--- src/rtl/dram_burst_ctrl_pkg.sv ---
// dram_burst_ctrl_pkg: shared FSM state type and default geometry for the DRAM burst controller
package dram_burst_ctrl_pkg;
  typedef enum logic [1:0] {IDLE, ISSUE, XFER, RESP} state_t;
  localparam int DEF_ADDR_W = 16;
  localparam int DEF_BEAT_W = 64;
  localparam int DEF_BURST_LEN = 4;
endpackage

--- src/rtl/dram_burst_ctrl_line_buf.sv ---
// burst_line_buf: beat-indexed line register with write-beat mux, read-beat capture and committed read line
module burst_line_buf
  import dram_burst_ctrl_pkg::*;
#(
  parameter int BEAT_W = DEF_BEAT_W,
  parameter int BURST_LEN = DEF_BURST_LEN
) (
  input  logic                        clk,
  input  logic                        rst,
  input  logic                        load,
  input  logic [BURST_LEN*BEAT_W-1:0] load_line,
  input  logic                        we,
  input  logic                        beat,
  input  logic                        commit,
  input  logic [BEAT_W-1:0]           rdata_beat,
  output logic [BEAT_W-1:0]           wdata_beat,
  output logic [BURST_LEN*BEAT_W-1:0] rdata_line
);
  localparam int CW = $clog2(BURST_LEN + 1);
  localparam int IW = BURST_LEN > 1 ? $clog2(BURST_LEN) : 1;
  logic [BURST_LEN-1:0][BEAT_W-1:0] line_q, resp_q;
  logic [BURST_LEN-1:0] filled;
  logic [CW-1:0] cnt;
  logic [IW-1:0] idx;
  logic full, cap;
  assign full = cnt == CW'(BURST_LEN);
  assign idx = full ? IW'(BURST_LEN - 1) : cnt[IW-1:0];
  assign cap = beat && !full && !we;
  assign wdata_beat = line_q[idx];
  assign rdata_line = resp_q;
  always_ff @(posedge clk) begin
    if (rst) begin
      cnt <= '0;
      filled <= '0;
      line_q <= '0;
      resp_q <= '0;
    end else begin
      if (load) begin
        cnt <= '0;
        filled <= '0;
        line_q <= load_line;
      end else if (beat && !full) begin
        cnt <= cnt + 1'b1;
      end
      if (cap) begin
        line_q[idx] <= rdata_beat;
        filled[idx] <= 1'b1;
      end
      if (commit)
        for (int i = 0; i < BURST_LEN; i++)
          if (cap && idx == IW'(i)) resp_q[i] <= rdata_beat;
          else if (filled[i]) resp_q[i] <= line_q[i];
    end
  end
endmodule

--- src/rtl/dram_burst_ctrl.sv ---
// dram_burst_ctrl: single-outstanding DRAM row burst controller; define DRAM_BURST_CTRL_TIMEOUT_EN to add the watchdog
module dram_burst_ctrl
  import dram_burst_ctrl_pkg::*;
#(
  parameter int ADDR_W = DEF_ADDR_W,
  parameter int BEAT_W = DEF_BEAT_W,
  parameter int BURST_LEN = DEF_BURST_LEN,
  parameter int TIMEOUT_CYCLES = 1024
) (
  input  logic                        clk,
  input  logic                        rst,
  input  logic                        req_valid,
  output logic                        req_ready,
  input  logic                        req_we,
  input  logic [ADDR_W-1:0]           req_addr,
  input  logic [BURST_LEN*BEAT_W-1:0] req_wdata,
  output logic                        resp_valid,
  output logic [BURST_LEN*BEAT_W-1:0] resp_rdata,
  output logic                        resp_err,
  output logic [ADDR_W-1:0]           dram_addr,
  output logic                        dram_read_en,
  output logic                        dram_write_en,
  output logic [BEAT_W-1:0]           dram_wdata,
  input  logic                        dram_ready,
  input  logic                        dram_complete,
  input  logic [BEAT_W-1:0]           dram_rdata,
  input  logic                        dram_valid
);
  state_t state, nxt;
  logic we_q, accept, to;
  assign accept = req_valid & req_ready;
  assign resp_valid = state == RESP;
  always_comb begin
    nxt = state;
    case (state)
      IDLE:    nxt = accept ? ISSUE : IDLE;
      ISSUE:   nxt = to ? RESP : dram_ready ? XFER : ISSUE;
      XFER:    nxt = (to || dram_complete) ? RESP : XFER;
      default: nxt = IDLE;
    endcase
  end
  always_ff @(posedge clk) begin
    if (rst) begin
      state <= IDLE;
      req_ready <= 1'b0;
      dram_read_en <= 1'b0;
      dram_write_en <= 1'b0;
      dram_addr <= '0;
      we_q <= 1'b0;
    end else begin
      state <= nxt;
      req_ready <= nxt == IDLE;
      dram_read_en <= nxt == XFER && !we_q;
      dram_write_en <= nxt == XFER && we_q;
      if (accept) begin
        dram_addr <= req_addr;
        we_q <= req_we;
      end
    end
  end
`ifdef DRAM_BURST_CTRL_TIMEOUT_EN
  localparam int TW = $clog2(TIMEOUT_CYCLES);
  logic [TW-1:0] tcnt;
  logic err_q;
  assign to = (state == ISSUE || state == XFER) && tcnt == TW'(TIMEOUT_CYCLES - 1);
  assign resp_err = resp_valid & err_q;
  always_ff @(posedge clk) begin
    if (rst || state == IDLE) tcnt <= '0;
    else if (state == ISSUE || state == XFER) tcnt <= tcnt + 1'b1;
    if (rst || accept) err_q <= 1'b0;
    else if (to) err_q <= 1'b1;
  end
`else
  assign to = 1'b0;
  assign resp_err = 1'b0;
`endif
  burst_line_buf #(.BEAT_W(BEAT_W), .BURST_LEN(BURST_LEN)) u_buf (
    .clk        (clk),
    .rst        (rst),
    .load       (accept),
    .load_line  (req_wdata),
    .we         (we_q),
    .beat       (dram_valid && state == XFER),
    .commit     (state == XFER && dram_complete && !to && !we_q),
    .rdata_beat (dram_rdata),
    .wdata_beat (dram_wdata),
    .rdata_line (resp_rdata)
  );
endmodule

--- config.mk ---
export PLATFORM = ihp-sg13g2
export DESIGN_NAME = dram_burst_ctrl
export DESIGN_NICKNAME = d
export VERILOG_FILES = /design/src/rtl/dram_burst_ctrl_pkg.sv /design/src/rtl/dram_burst_ctrl_line_buf.sv /design/src/rtl/dram_burst_ctrl.sv
export SDC_FILE = /design/constraint.sdc
export NUM_CORES = 1
export LEC_CHECK = 0
export ABC_AREA = 1
export BUFFER_PORTS_ARGS = -buffer_cell sg13g2_buf_2
export CAP_MARGIN = 10
export CORE_MARGIN = 20
export CORE_UTILIZATION = 57
export DETAILED_ROUTE_END_ITERATION = 6
export GPL_TIMING_DRIVEN = 0
export PLACE_DENSITY = 0.81
export SLEW_MARGIN = 20
export SYNTH_ARGS = -nofsm -noshare
export SYNTH_HDL_FRONTEND = slang
export SYNTH_SLANG_ARGS = --single-unit
--- constraint.sdc ---
create_clock -name clk -period 1.6 [get_ports clk]
set_input_delay 0.08 -clock clk [delete_from_list [all_inputs] [get_ports clk]]
set_output_delay 0.08 -clock clk [all_outputs]
set_load 0.02 [all_outputs]
--- ihp-sg13g2_excerpts/config.mk ---
# Some lines of ihp-sg13g2/config.mk
# The design's config.mk overrides what is set with ?=.
export DONT_USE_CELLS += \
sg13g2_lgcp_1 \
sg13g2_sighold \
sg13g2_slgcp_1 \
sg13g2_dfrbp_2
export IO_PLACER_V ?= Metal2
export IO_PLACER_H ?= Metal3
export CORE_MARGIN ?= 17.5
export PLACE_DENSITY ?= 0.65
export MIN_ROUTING_LAYER    ?= Metal2
export MAX_ROUTING_LAYER    ?= Metal5
--- ihp-sg13g2_excerpts/tech.lef ---
# Some lines of ihp-sg13g2/lef/sg13g2_tech.lef
LAYER Metal2
  TYPE ROUTING ;
  DIRECTION VERTICAL ;
  PITCH 0.48 ;
  WIDTH 0.20 ;
END Metal2
LAYER Metal3
  TYPE ROUTING ;
  DIRECTION HORIZONTAL ;
  PITCH 0.42 ;
  WIDTH 0.20 ;
END Metal3
LAYER Metal4
  TYPE ROUTING ;
  DIRECTION VERTICAL ;
  PITCH 0.48 ;
  WIDTH 0.20 ;
END Metal4
LAYER Metal5
  TYPE ROUTING ;
  DIRECTION HORIZONTAL ;
  PITCH 0.42 ;
  WIDTH 0.20 ;
END Metal5
# Some lines of ihp-sg13g2/lef/sg13g2_stdcell.lef
SITE CoreSite
  CLASS CORE ;
  SIZE 0.48 BY 3.78 ;
END CoreSite
--- ihp-sg13g2_excerpts/setRC.tcl ---
# Some lines of ihp-sg13g2/setRC.tcl
# kohm/um and pF/um, for estimates until the routed wires are extracted.
set_layer_rc -layer Metal2 -resistance 2.53519E-03 -capacitance 1.69121E-04
set_layer_rc -layer Metal3 -resistance 1.54329E-03 -capacitance 1.82832E-04
set_layer_rc -layer Metal4 -resistance 6.31424E-04 -capacitance 1.66454E-04
set_layer_rc -layer Metal5 -resistance 6.84051E-04 -capacitance 8.57431E-05
set_wire_rc -signal -resistance 2.07259E-03 -capacitance 1.73072E-04
set_wire_rc -clock -resistance 2.48603E-03 -capacitance 1.44812E-04
--- ihp-sg13g2_excerpts/cells.lib ---
/* An excerpt, not the whole library; the values are those that the flow read. It holds, for a
   selection of cell families, the type with the most total area after synthesis (run 1). Some cells
   of the worst setup path after synthesis (run 1) are included. Some of that path's arcs have their
   delay table, in full. The other tables are samples, cut to their first index points. Everything
   else is left out. */
/* ihp-sg13g2/lib/sg13g2_stdcell_typ_1p20V_25C.lib */
library (sg13g2_stdcell_typ_1p20V_25C) {
  delay_model : table_lookup;
  capacitive_load_unit (1,pf);
  leakage_power_unit : "1pW";
  time_unit : "1ns";
  voltage_unit : "1V";
  nom_temperature : 25;
  nom_voltage : 1.2;
  operating_conditions (sg13g2_stdcell_typ_1p20V_25C) {
    process : 1;
    temperature : 25;
    voltage : 1.2;
  }
  power_lut_template (POWER_7x7ds1) {
    variable_1 : input_transition_time;
    variable_2 : total_output_net_capacitance;
  }
  lu_table_template (TIMING_DELAY_7x7ds1) {
    variable_1 : input_net_transition;
    variable_2 : total_output_net_capacitance;
  }
  power_lut_template (passive_POWER_7x1ds1) {
    variable_1 : input_transition_time;
  }
  cell (sg13g2_dfrbpq_1) {
    area : 48.9888;
    cell_leakage_power : 510.516;
    pin (Q) {
      direction : "output";
      function : "IQ";
      timing () {
        related_pin : "CLK";
        timing_sense : non_unate;
        timing_type : rising_edge;
        cell_fall (TIMING_DELAY_7x7ds1) {
          index_1 ("0.0186, 0.0966, 0.174, 0.3294, 0.6408, 1.263, 2.5074");
          index_2 ("0.001, 0.0234, 0.039, 0.0648, 0.108, 0.18, 0.3");
          values ( \
            "0.154285, 0.209118, 0.243731, 0.300859, 0.396453, 0.555453, 0.820278", \
            "0.191894, 0.246853, 0.281603, 0.338701, 0.434144, 0.593605, 0.857955", \
            "0.217177, 0.272107, 0.306819, 0.363899, 0.459339, 0.618299, 0.883161", \
            "0.253708, 0.308658, 0.343414, 0.400468, 0.495945, 0.654813, 0.919667", \
            "0.304544, 0.359502, 0.394272, 0.451322, 0.546755, 0.705678, 0.97054", \
            "0.373717, 0.428682, 0.463415, 0.520528, 0.615938, 0.774976, 1.03977", \
            "0.460282, 0.51517, 0.549932, 0.607023, 0.702482, 0.861511, 1.12629" \
          );
        }
      }
    }
    pin (CLK) {
      direction : "input";
      capacitance : 0.00276968;
      rise_capacitance : 0.00296935;
      fall_capacitance : 0.00253673;
      internal_power () {
        rise_power (passive_POWER_7x1ds1) {
          index_1 ("0.0186, 0.0966");
          values ( \
            "0.0110468, 0.0106605" \
          );
        }
      }
    }
    pin (D) {
      direction : "input";
      capacitance : 0.00141962;
      rise_capacitance : 0.00140953;
      fall_capacitance : 0.00142972;
    }
    pin (RESET_B) {
      direction : "input";
      capacitance : 0.00508666;
      rise_capacitance : 0.00509659;
      fall_capacitance : 0.00507838;
    }
    ff (IQ,IQN) {
      clear : "RESET_B'";
      clocked_on : "CLK";
      next_state : "D";
    }
  }
  cell (sg13g2_nand2_1) {
    area : 7.2576;
    cell_leakage_power : 81.2456;
    pin (Y) {
      direction : "output";
      function : "!(A*B)";
    }
    pin (A) {
      direction : "input";
      capacitance : 0.00288593;
      rise_capacitance : 0.00292764;
      fall_capacitance : 0.00284422;
    }
    pin (B) {
      direction : "input";
      capacitance : 0.00297812;
      rise_capacitance : 0.00309603;
      fall_capacitance : 0.0028602;
    }
  }
  cell (sg13g2_nand2_2) {
    area : 10.8864;
    pin (Y) {
      direction : "output";
      function : "!(A*B)";
      timing () {
        related_pin : "A";
        timing_sense : negative_unate;
        timing_type : combinational;
        cell_fall (TIMING_DELAY_7x7ds1) {
          index_1 ("0.0186, 0.0966, 0.174, 0.3294, 0.6408, 1.263, 2.5074");
          index_2 ("0.001, 0.0468, 0.078, 0.1296, 0.216, 0.36, 0.6");
          values ( \
            "0.027759, 0.128487, 0.194985, 0.3049, 0.488909, 0.795165, 1.30555", \
            "0.0486642, 0.169885, 0.237191, 0.347275, 0.531201, 0.837848, 1.34838", \
            "0.0604594, 0.205843, 0.277278, 0.388975, 0.572965, 0.879277, 1.39052", \
            "0.0763355, 0.262417, 0.345925, 0.467489, 0.655471, 0.962134, 1.4726", \
            "0.099341, 0.346731, 0.452737, 0.598365, 0.809961, 1.12933, 1.64114", \
            "0.131764, 0.467953, 0.607116, 0.796369, 1.05556, 1.42464, 1.97195", \
            "0.178595, 0.631576, 0.82412, 1.07624, 1.41814, 1.88283, 2.53313" \
          );
        }
      }
    }
    pin (A) {
      direction : "input";
      capacitance : 0.00559162;
      rise_capacitance : 0.00568422;
      fall_capacitance : 0.00549903;
    }
    pin (B) {
      direction : "input";
      capacitance : 0.00571313;
      rise_capacitance : 0.00595231;
      fall_capacitance : 0.00547395;
    }
  }
  cell (sg13g2_nor2_1) {
    area : 7.2576;
    cell_leakage_power : 82.9235;
    pin (Y) {
      direction : "output";
      function : "!(A+B)";
      internal_power () {
        related_pin : "B";
        rise_power (POWER_7x7ds1) {
          index_1 ("0.0186, 0.0966");
          index_2 ("0.001, 0.0234, 0.039");
          values ( \
            "0.00214703, 0.00254861, 0.00255102", \
            "0.00206685, 0.00230515, 0.00233929" \
          );
        }
      }
    }
    pin (A) {
      direction : "input";
      capacitance : 0.00304068;
      rise_capacitance : 0.00301218;
      fall_capacitance : 0.00306918;
    }
    pin (B) {
      direction : "input";
      capacitance : 0.00291906;
      rise_capacitance : 0.00299277;
      fall_capacitance : 0.00284534;
    }
  }
  cell (sg13g2_o21ai_1) {
    area : 9.072;
    cell_leakage_power : 126.64;
    pin (Y) {
      direction : "output";
      function : "!((A1+A2)*B1)";
    }
    pin (A1) {
      direction : "input";
      capacitance : 0.00337155;
      rise_capacitance : 0.00346418;
      fall_capacitance : 0.00327892;
    }
    pin (A2) {
      direction : "input";
      capacitance : 0.0033406;
      rise_capacitance : 0.00352754;
      fall_capacitance : 0.00315366;
    }
    pin (B1) {
      direction : "input";
      capacitance : 0.00320963;
      rise_capacitance : 0.00329962;
      fall_capacitance : 0.00311964;
    }
  }
}
=== Use of the excerpt's cells after synthesis (run 1) ===
{| class="wikitable"
|+ Instances and area
! library cell !! number !! area (µm²)
|-
| dfrbpq_1 || 541 || 26502.9
|-
| nor2_1 || 1782 || 12933.0
|-
| nand2_1 || 737 || 5348.9
|-
| o21ai_1 || 536 || 4862.6
|-
| nand2_2 || 46 || 500.8
|-
| other types (19) || 955 || 8902.7
|-
| all cells || 4597 || 59050.9
|}

=== Cell delays on the worst setup path before layout (run 1) ===
Ideal clock, no wire load.

* Kind: reg2reg
* Launch clock arrival: 0.0000 ns

{| class="wikitable"
|+ Arc by arc
! library cell !! arc !! edges !! input slew (ns) !! load capacitance (pF) !! arc delay (ns)
|-
| dfrbpq_1 || CLK -> Q || rise -> fall || 0.0000 || 0.0084 || 0.1635
|-
| buf_8 || A -> X || fall -> fall || 0.0358 || 0.0200 || 0.0779
|-
| inv_4 || A -> Y || fall -> rise || 0.0237 || 0.0059 || 0.0213
|-
| nand3_1 || A -> Y || rise -> fall || 0.0148 || 0.0036 || 0.0581
|-
| buf_4 || A -> X || fall -> fall || 0.0544 || 0.0143 || 0.0889
|-
| nor2_2 || A -> Y || fall -> rise || 0.0272 || 0.0117 || 0.0742
|-
| nand3_1 || A -> Y || rise -> fall || 0.0683 || 0.0036 || 0.0765
|-
| buf_4 || A -> X || fall -> fall || 0.0624 || 0.0287 || 0.1028
|-
| nand2_2 || A -> Y || fall -> rise || 0.0378 || 0.0057 || 0.0324
|-
| nand2_2 || A -> Y || rise -> fall || 0.0278 || 0.0120 || 0.0549
|-
| buf_8 || A -> X || fall -> fall || 0.0557 || 0.1176 || 0.1221
|-
| buf_8 || A -> X || fall -> fall || 0.0595 || 0.0523 || 0.1008
|-
| nand2_1 || A -> Y || fall -> rise || 0.0361 || 0.0057 || 0.0419
|-
| nand2_2 || A -> Y || rise -> fall || 0.0386 || 0.0055 || 0.0434
|-
| nor2_2 || B -> Y || fall -> rise || 0.0472 || 0.0014 || 0.0399
|}

* Arrival time: 1.0987 ns
* Required time: 1.4811 ns
* Setup slack: 0.3824 ns

==> results.txt, run 1 <==
nets = 6836
outcome = finished with violations
Clock Path Buffers = 3
dpl hpwl = 172000 um
CTS H-tree depth = 4
Util after Layout = 83.3%
initial drt markers = 4039
mapped cell area = 59100 um2
Final Worst Setup Slack = -216 ps
final slew viol count = 0
max-fanout violation count = 1
gp weighted congestion = 0.637
Syn Inst Count = 4597
Die Area = 131000 um2
sequential share of the synthesized area = 44.9%
Vias = 39951
largest net degree at the start of global routing = 17
Final ANT Viol Nets = 0
vias per cell = 6.14
Syn Area/Cell = 12.8 um2
Clock Latency Late Sink = 350 ps
DP Cell Count = 6145
setup violation total in the final timing report = 464
Core ar. = 102000 um2
Die X-Extent = 362 um
first-pass GRT wire length = 312000 um
Clock Pin Slew Worst Setup and Hold Paths = 30 ps
Area Overhead vs Synth = 44.1%
Initial Util = 57.8%
Worst Setup End Kind = output pin
GRT overflow = 0
pwr/cell area = 438 nW/um2
total track usage = 21.6%
die height = 362 um
final hold violation count = 0
DRC = 0
Synth Register Bits = 541
reg2reg end = u_buf.rdata_line[229]$_SDFFE_PP0P_
TritonCTS Sinks = 541
antenna fix cells = 0
RR Startpoint = state[0]$_SDFF_PP0_
flop2flop setup slack = -200 ps
failing checks = max-fanout violations, negative setup slack
Hold Path End = u_buf.line_q[38]$_SDFF_PP0_
worst hold path startpoint = req_wdata[38]
number of max-cap violations = 0
hold_ws = 52.9 ps
FF+latch area = 26500 um2
TritonCTS clock tree = done
PortBufs = 681
fin crit share = 113%
tap cells = 0
final wirelength = 230000 um
reg2reg path depth = 15
router iterations before antenna repair = 5
initial antenna violation count = 0
root buf cell = buf_16
peak supply drop = 38400 uV
most frequent cells in the layout = 1720 x nor2_1, 761 x buf_2, 701 x nand2_1
RSZ-0062 raised after global routing = yes
total power = 37300 uW
clock buffer count from CTS = 85
Max Freq = 0.551 GHz
Crit Path Category = reg2out
relative slew slack = 75.9%
HP Class = in2reg
crit path launch type = flop
vias in the first global route = 35948
share of layout cells above drive strength 1 = 22.6%
hold depth = 5
distinct cell type count after synthesis = 24
WP data arrival = 1740 ps
commonest non-fill, non-tap cell in the layout = nor2_1
setup skew after layout = 10.6 ps
Worst Path Max Fanout = 8
WL per Instance = 35.4 um
multi-input combinational cell area = 27000 um2
leak pwr = 1.85 uW
Final min period = 1820 ps
Finished Layout Cells = 6504
row count = 84
synthesis warning total = 1
actual slew at the worst max-slew pin = 604 ps
Fillers = 3850
required time of the critical path = 1520 ps
IO Count = 684
-- power by group --
group / total, uW / switching [uW] / internal [uW]
Combinational: 4340 / 2590 / 1740
Sequential: 19400 / 347 / 19100
Clock: 13500 / 4630 / 8850
Total: 37300 / 7560 / 29700
-- cell families after synthesis --
| kind of cell | Yosys count | share of synthesized area [%] |
|---|---|---|
| DFF | 541 | 44.9 |
| buffers and inverters | 702 | 10.4 |
| and+or+nand+nor | 2601 | 32.4 |
| other | 2 | 0.0246 |
| AOI/OAI and AO/OA | 751 | 12.3 |
-- registers in the layout, indices dropped and copies added (netlist names) --
name,count
dram_addr,16
dram_read_en,1
dram_write_en,1
req_ready,1
state,2
u_buf.cnt,3
u_buf.filled,4
u_buf.line_q,256
u_buf.rdata_line,256
we_q,1
-- synth_stat cells --
library cell  number  area, um2
buf_1            132        958
nor4_1             2       21.8
nand3_1            5       45.4
nor2_1          1782      12900
and3_1             1       12.7
nor2_2            17        185
nand2_1          737       5350
nand2_2           46        501
inv_1            354       1930
buf_16             4        181
a221oi_1          64        929
buf_8             36        849
nand2b_1           2       18.1
tiehi              1       7.26
buf_4            110       1600
a21oi_1           88        798
tielo              1       7.26
nor2b_1            2       18.1
a22oi_1           63        683
o21ai_1          536       4860
dfrbpq_1         541      26500
buf_2             65        590
inv_4              1       10.9
nor3_1             7       63.5
-- what timing repair did --
| action | CTS | global route |
|---|---|---|
| setup buffers | 59 | 25 |
| setup endpoints to repair | 574 | 568 |
| pin swaps | 79 | 64 |
| gates resized for setup | 614 | 223 |
| endpoints found under the hold margin | 182 | 3 |
| hold buffers | 181 | 3 |
-- per-layer routing --
metal | global-route usage, % | wire [um] | share of wire, % | up-vias
Metal1 | - | - | - | 18003
Metal5 | 0.520 | 3110 | 1.3 | -
Metal2 | 48.0 | 96100 | 42 | 18317
Metal4 | 3.32 | 27500 | 12 | 205
Metal3 | 36.1 | 104000 | 45 | 3426
-- critical path, cell delays in order, from the launching register on --
cell,delay (ps)
dfrbpq_1,190
buf_8,90
inv_8,30
buf_16,60
buf_16,60
o21ai_1,80
buf_8,110
buf_16,90
buf_8,80
buf_8,80
a221oi_1,270
a21oi_2,120
buf_8,110
-- stage by stage --
stage | setup slack [ps] | TNS [ps] | area (um2)
floorplan | 382 | 0 | 63000
global route | -323 | -82190 | 85100
finish | -216 | -32670 | 85100
global placement | -307 | -39740 | 69200
CTS | -220 | -12720 | 83400
detailed placement | -940 | -250960 | 71500
-- cell type report --
class                           count  share of cell area (%)
Buffer                            339                    6.09
Clock buffer                       98                    5.20
Inverter                          355                    2.30
Multi-Input combinational cell   3352                    31.7
Sequential cell                   541                    31.2
Tie cell                          542                    4.62
Timing Repair Buffer             1277                    18.9
-- worst max-delay path by stage --
stage                                    from                                 end  depth (start not counted)
floorplan                 state[0]$_SDFF_PP0_  u_buf.rdata_line[100]$_SDFFE_PP0P_                         14
global placement    u_buf.cnt[0]$_SDFFE_PP0P_                      dram_wdata[30]                         10
detailed placement  u_buf.cnt[0]$_SDFFE_PP0P_                      dram_wdata[63]                         13
CTS                 u_buf.cnt[0]$_SDFFE_PP0P_                      dram_wdata[28]                         12
global route        u_buf.cnt[0]$_SDFFE_PP0P_                      dram_wdata[13]                         12
finish              u_buf.cnt[0]$_SDFFE_PP0P_                      dram_wdata[13]                         12
Note: power is estimated with default switching activity, not from simulation.
==> inputs of run 2 (changes only) <==
clock period = 2 ns   (was 1.6 ns; I/O delays follow)
==> results.txt, run 2 (synthesis gave the netlist of run 1 again) <==
dpl hpwl = 172000 um (unchanged)
share of layout cells above drive strength 1 = 18.1% (was 22.6%)
commonest non-fill, non-tap cell in the layout = nor2_1 (unchanged)
Final ANT Viol Nets = 0 (unchanged)
clock buffer count from CTS = 85 (unchanged)
Worst Path Max Fanout = 8 (unchanged)
Die Area = 131000 um2 (unchanged)
Clock Pin Slew Worst Setup and Hold Paths = 30 ps (about the same)
critical path, cell by cell = buf_8 > inv_4 > nand3_1 > buf_4 > nor2_2 > nand3_1 > buf_4 > buf_8 > buf_4 > buf_4 > buf_1 > o21ai_1 > nor2_1 > nor2_1 (was buf_8 > inv_8 > buf_16 > buf_16 > o21ai_1 > buf_8 > buf_16 > buf_8 > buf_8 > a221oi_1 > a21oi_2 > buf_8)
Core ar. = 102000 um2 (unchanged)
Worst Setup End Kind = flop (was output pin)
WP data arrival = 2150 ps (was 1740 ps)
Worst path max stage delay = 260 ps (was 270 ps)
Crit Path Category = reg2reg (was reg2out)
multi-input combinational cell area = 26500 um2 (was 27000 um2)
TritonCTS Sinks = 541 (unchanged)
required time of the critical path = 2220 ps (was 1520 ps)
Design Area, Final = 78400 um2 (was 85100 um2)
CP max-delay cell = o21ai_1 (was a221oi_1)
TritonCTS clock tree = done (unchanged)
Metal2 WL = 89400 um (was 96100 um)
actual slew at the worst max-slew pin = 577 ps (was 604 ps)
HP Class = in2reg (unchanged)
dpl ws = -560 ps (was -940 ps)
nets = 6674 (was 6836)
die height = 362 um (unchanged)
Initial Util = 57.8% (unchanged)
most frequent cells in the layout = 1782 x nor2_1, 766 x buf_2, 737 x nand2_1 (was 1720 x nor2_1, 761 x buf_2, 701 x nand2_1)
antenna fix cells = 0 (unchanged)
GRT overflow = 0 (unchanged)
Metal3 wire length = 102000 um (was 104000 um)
final wirelength = 212000 um (was 230000 um)
number of max-cap violations = 0 (unchanged)
failing checks = max-fanout violations (was max-fanout violations, negative setup slack)
RSZ-0062 raised after global routing = no (was yes)
vias in the first global route = 34451 (was 35948)
FF+latch area = 26500 um2 (about the same)
final slew viol count = 0 (unchanged)
hold depth = 5 (unchanged)
Clock Latency Late Sink = 340 ps (was 350 ps)
max-fanout violation count = 1 (unchanged)
gp weighted congestion = 0.637 (unchanged)
DP Cell Count = 6145 (unchanged)
DP Area = 71500 um2 (unchanged)
first-pass GRT wire length = 293000 um (was 312000 um)
pwr/cell area = 374 nW/um2 (was 438 nW/um2)
initial drt markers = 3277 (was 4039)
CTS H-tree depth = 4 (unchanged)
setup skew after layout = 8.00 ps (was 10.6 ps)
router iterations before antenna repair = 5 (unchanged)
IO Count = 684 (unchanged)
Finished Layout Cells = 6342 (was 6504)
post-CTS setup buffer count = 0 (was 59)
Final Worst Setup Slack = 64.5 ps (was -216 ps)
hold_ws = 59.3 ps (was 52.9 ps)
final hold violation count = 0 (unchanged)
vias per cell = 5.87 (was 6.14)
tap cells = 0 (unchanged)
setup violation total in the final timing report = 0 (was 464)
row count = 84 (unchanged)
PortBufs = 681 (unchanged)
leak pwr = 2.01 uW (was 1.85 uW)
Max Freq = 0.517 GHz
fin crit share = 96.8%
total track usage = 20.3% (was 21.6%)
largest net degree at the start of global routing = 17 (unchanged)
Area Overhead vs Synth = 32.8% (was 44.1%)
most used cell, CP = buf_4 (was buf_8)
Clock Path Buffers = 3 (unchanged)
relative slew slack = 77.0% (was 75.9%)
crit path launch type = flop (unchanged)
root buf cell = buf_16 (unchanged)
Routed Metal4 length = 18800 um (was 27500 um)
Vias = 37210 (was 39951)
Final min period = 1940 ps
Util after Layout = 76.8% (was 83.3%)
reg2reg path depth = 14 (was 15)
initial antenna violation count = 0 (unchanged)
peak supply drop = 18100 uV (was 38400 uV)
WL per Instance = 33.4 um (was 35.4 um)
DRC = 0 (unchanged)
Fillers = 4721 (was 3850)
outcome = finished with violations (unchanged)
Die X-Extent = 362 um (unchanged)
[run 2: layout make-up]
| class | count | area share [%] |
|---|---|---|
| Inverter | 355 | 2.48 |
| Multi-Input combinational cell | 3352 | 33.9 |
| Timing Repair Buffer | 1107 | 13.7 |
| Buffer | 347 | 5.49 |
| Tie cell | 542 | 5.02 |
| Clock buffer | 98 | 5.64 |
| Sequential cell | 541 | 33.8 |
[run 2: layer usage]
| layer | global-route usage, % | vias to the layer above | part of all wire [%] |
|---|---|---|---|
| Metal3 | 35.5 | 2385 | 48 |
| Metal5 | 0.352 | - | 0.83 |
| Metal1 | - | 17672 | - |
| Metal4 | 2.11 | 129 | 8.9 |
| Metal2 | 44.3 | 17024 | 42 |
[run 2: timing repair]
item,4_1_cts,5_1_grt
pin swaps,4,6
hold endpoints to repair,99,0
setup endpoints to repair,379,326
gates resized for setup,95,69
hold buffers,98,0
[run 2: through the flow]
step,total power (uW),TNS (ps)
final,29400,0
after CTS,29000,-8.69
after global placement,18200,0
after floorplan,17100,0
after global routing,29800,0
after detailed placement,18300,-49380
[run 2: final timing paths]
kind | from | to | slack [ps]
worst max-delay path | state[0]$_SDFF_PP0_ | u_buf.rdata_line[191]$_SDFFE_PP0P_ | 60
worst min-delay path | req_wdata[14] | u_buf.line_q[14]$_SDFF_PP0_ | 60
worst min register to register | we_q$_SDFFE_PP0P_ | dram_read_en$_SDFF_PP0_ | 270
worst max register to register | state[0]$_SDFF_PP0_ | u_buf.rdata_line[191]$_SDFFE_PP0P_ | 60
[run 2: critical path, delay by kind of cell (launching register included)]
| kind | cells | cell delay, ps |
|---|---|---|
| DFF | 1 | 180 |
| AOI/OAI and AO/OA | 1 | 260 |
| and+or+nand+nor | 5 | 380 |
| buffers and inverters | 8 | 970 |
[run 2: power breakdown]
group	switching, uW	internal [uW]	total (uW)
Clock	3660	7080	10700
Sequential	268	15300	15500
Combinational	1940	1120	3070
Total	5880	23500	29400
==> inputs of run 3 (changes only) <==
==> constraint.sdc (replaced) <==
create_clock -name clk -period 2 [get_ports clk]
set_input_delay 0.2 -clock clk [delete_from_list [all_inputs] [get_ports clk]]
set_output_delay 0.2 -clock clk [all_outputs]
set_load 0.02 [all_outputs]
==> results.txt, run 3 (synthesis gave the netlist of run 1 again) <==
pwr/cell area = 378 nW/um2 (was 374 nW/um2)
gp weighted congestion = 0.637 (unchanged)
die height = 362 um (unchanged)
largest net degree at the start of global routing = 17 (unchanged)
DP Area = 71500 um2 (unchanged)
vias per cell = 5.86 (was 5.87)
Final Worst Setup Slack = 62.7 ps (was 64.5 ps)
Crit Path Category = reg2out (was reg2reg)
Clock Latency Late Sink = 340 ps (about the same)
Worst setup startpoint = u_buf.cnt[0]$_SDFFE_PP0P_ (was state[0]$_SDFF_PP0_)
RR Startpoint = state[0]$_SDFF_PP0_ (unchanged)
Die Area = 131000 um2 (unchanged)
initial antenna violation count = 0 (unchanged)
PortBufs = 681 (unchanged)
number of max-cap violations = 0 (unchanged)
antenna fix cells = 0 (unchanged)
leak pwr = 2.05 uW (was 2.01 uW)
HP Class = in2reg (unchanged)
WP data arrival = 1740 ps (was 2150 ps)
commonest non-fill, non-tap cell in the layout = nor2_1 (unchanged)
Core ar. = 102000 um2 (unchanged)
nets = 6585 (was 6674)
DRC = 0 (unchanged)
Max Freq = 0.516 GHz (was 0.517 GHz)
peak supply drop = 18100 uV (about the same)
vias in the first global route = 33952 (was 34451)
failing checks = max-fanout violations (unchanged)
setup violation total in the final timing report = 0 (unchanged)
required time of the critical path = 1800 ps (was 2220 ps)
Clock Pin Slew Worst Setup and Hold Paths = 30 ps (about the same)
Final ANT Viol Nets = 0 (unchanged)
reg2reg path depth = 14 (unchanged)
setup tns final = 0 ps (unchanged)
Vias = 36648 (was 37210)
IO Count = 684 (unchanged)
final hold violation count = 0 (unchanged)
TritonCTS Sinks = 541 (unchanged)
clock buffer count from CTS = 85 (unchanged)
Design Area, Final = 77200 um2 (was 78400 um2)
Finished Layout Cells = 6253 (was 6342)
TritonCTS clock tree = done (unchanged)
relative slew slack = 76.2% (was 77.0%)
final wirelength = 209000 um (was 212000 um)
Initial Util = 57.8% (unchanged)
Final min period = 1940 ps (about the same)
WL per Instance = 33.5 um (was 33.4 um)
actual slew at the worst max-slew pin = 597 ps (was 577 ps)
max-fanout violation count = 1 (unchanged)
tap cells = 0 (unchanged)
router iterations before antenna repair = 5 (unchanged)
flop2flop setup slack = 100 ps (was 60 ps)
Area Overhead vs Synth = 30.7% (was 32.8%)
dpl ws = -660 ps (was -560 ps)
share of layout cells above drive strength 1 = 18.7% (was 18.1%)
most frequent cells in the layout = 1782 x nor2_1, 766 x buf_2, 737 x nand2_1 (unchanged)
total track usage = 20.1% (was 20.3%)
initial drt markers = 3386 (was 3277)
crit path capture = dram_wdata[30] (was u_buf.rdata_line[191]$_SDFFE_PP0P_)
row count = 84 (unchanged)
crit path launch type = flop (unchanged)
setup skew after layout = 7.35 ps (was 8.00 ps)
CTS H-tree depth = 4 (unchanged)
Clock Path Buffers = 3 (unchanged)
first-pass GRT wire length = 289000 um (was 293000 um)
dpl hpwl = 172000 um (unchanged)
Die X-Extent = 362 um (unchanged)
outcome = finished with violations (unchanged)
final slew viol count = 0 (unchanged)
Worst Path Max Fanout = 8 (unchanged)
hold depth = 3 (was 5)
reg2reg end = u_buf.rdata_line[191]$_SDFFE_PP0P_ (unchanged)
DP Cell Count = 6145 (unchanged)
root buf cell = buf_16 (unchanged)
Worst Setup End Kind = output pin (was flop)
fin crit share = 96.9% (was 96.8%)
RSZ-0062 raised after global routing = yes (was no)
GRT overflow = 0 (unchanged)
[run 3: changes by cell type in the layout (fill, tap and decap cells not counted), sizes merged]
cell         delta
buf             +7
dlygate4sd3    -96
[run 3: through the flow]
step	utilization [%]	total power (uW)	hold WS (ps)
2_1_floorplan	-	17100	235
3_3_place_gp	67.7	18200	242
6_report	75.6	29200	67.0
3_5_place_dp	70.0	18300	249
5_1_grt	75.6	29700	1.36
4_1_cts	75.2	28900	4.19
[run 3: critical path: stages (launching register included)]
cell and delay (ps):
dfrbpq_1 180, buf_8 90, inv_8 30, a21oi_2 70, inv_1 50, buf_2 90, buf_4 130, buf_1 210
buf_4 230, a21oi_2 170, buf_8 130
[run 3: final cells by class]
class	count	area [um2]
inverter	355	1950
clock buffer	98	4420
tie	542	3930
buffer	346	4400
multi-input combinational	3352	26600
sequential	541	26500
fill	4886	24900
timing repair buffer	1019	9430
[run 3: worst min-delay path by stage]
stage | to | from
after global routing | dram_addr[13]$_SDFFE_PP0P_ | req_addr[13]
after detailed placement | dram_read_en$_SDFF_PP0_ | we_q$_SDFFE_PP0P_
final | dram_addr[13]$_SDFFE_PP0P_ | req_addr[13]
after floorplan | dram_read_en$_SDFF_PP0_ | we_q$_SDFFE_PP0P_
after CTS | dram_addr[12]$_SDFFE_PP0P_ | req_addr[12]
after global placement | dram_read_en$_SDFF_PP0_ | we_q$_SDFFE_PP0P_
[run 3: routing by layer]
layer	routed length [um]	part of all wire [%]	global-route usage [%]
Metal2	88600	42	43.4
Metal4	17500	8.4	1.89
Metal3	101000	48	35.5
Metal5	2020	0.96	0.336
[run 3: report_power, final]
part	switching (uW)	internal [uW]	total, uW
logic	1910	1040	2950
registers	268	15300	15600
clock network	3630	7070	10700
total	5810	23400	29200
[run 3: timing repair]
action,in CTS,in global routing
hold endpoints to repair,1,1
pin swaps,12,8
endpoints found under the setup margin,379,407
setup buffers,2,7
resized for setup,139,63
hold buffers,1,1
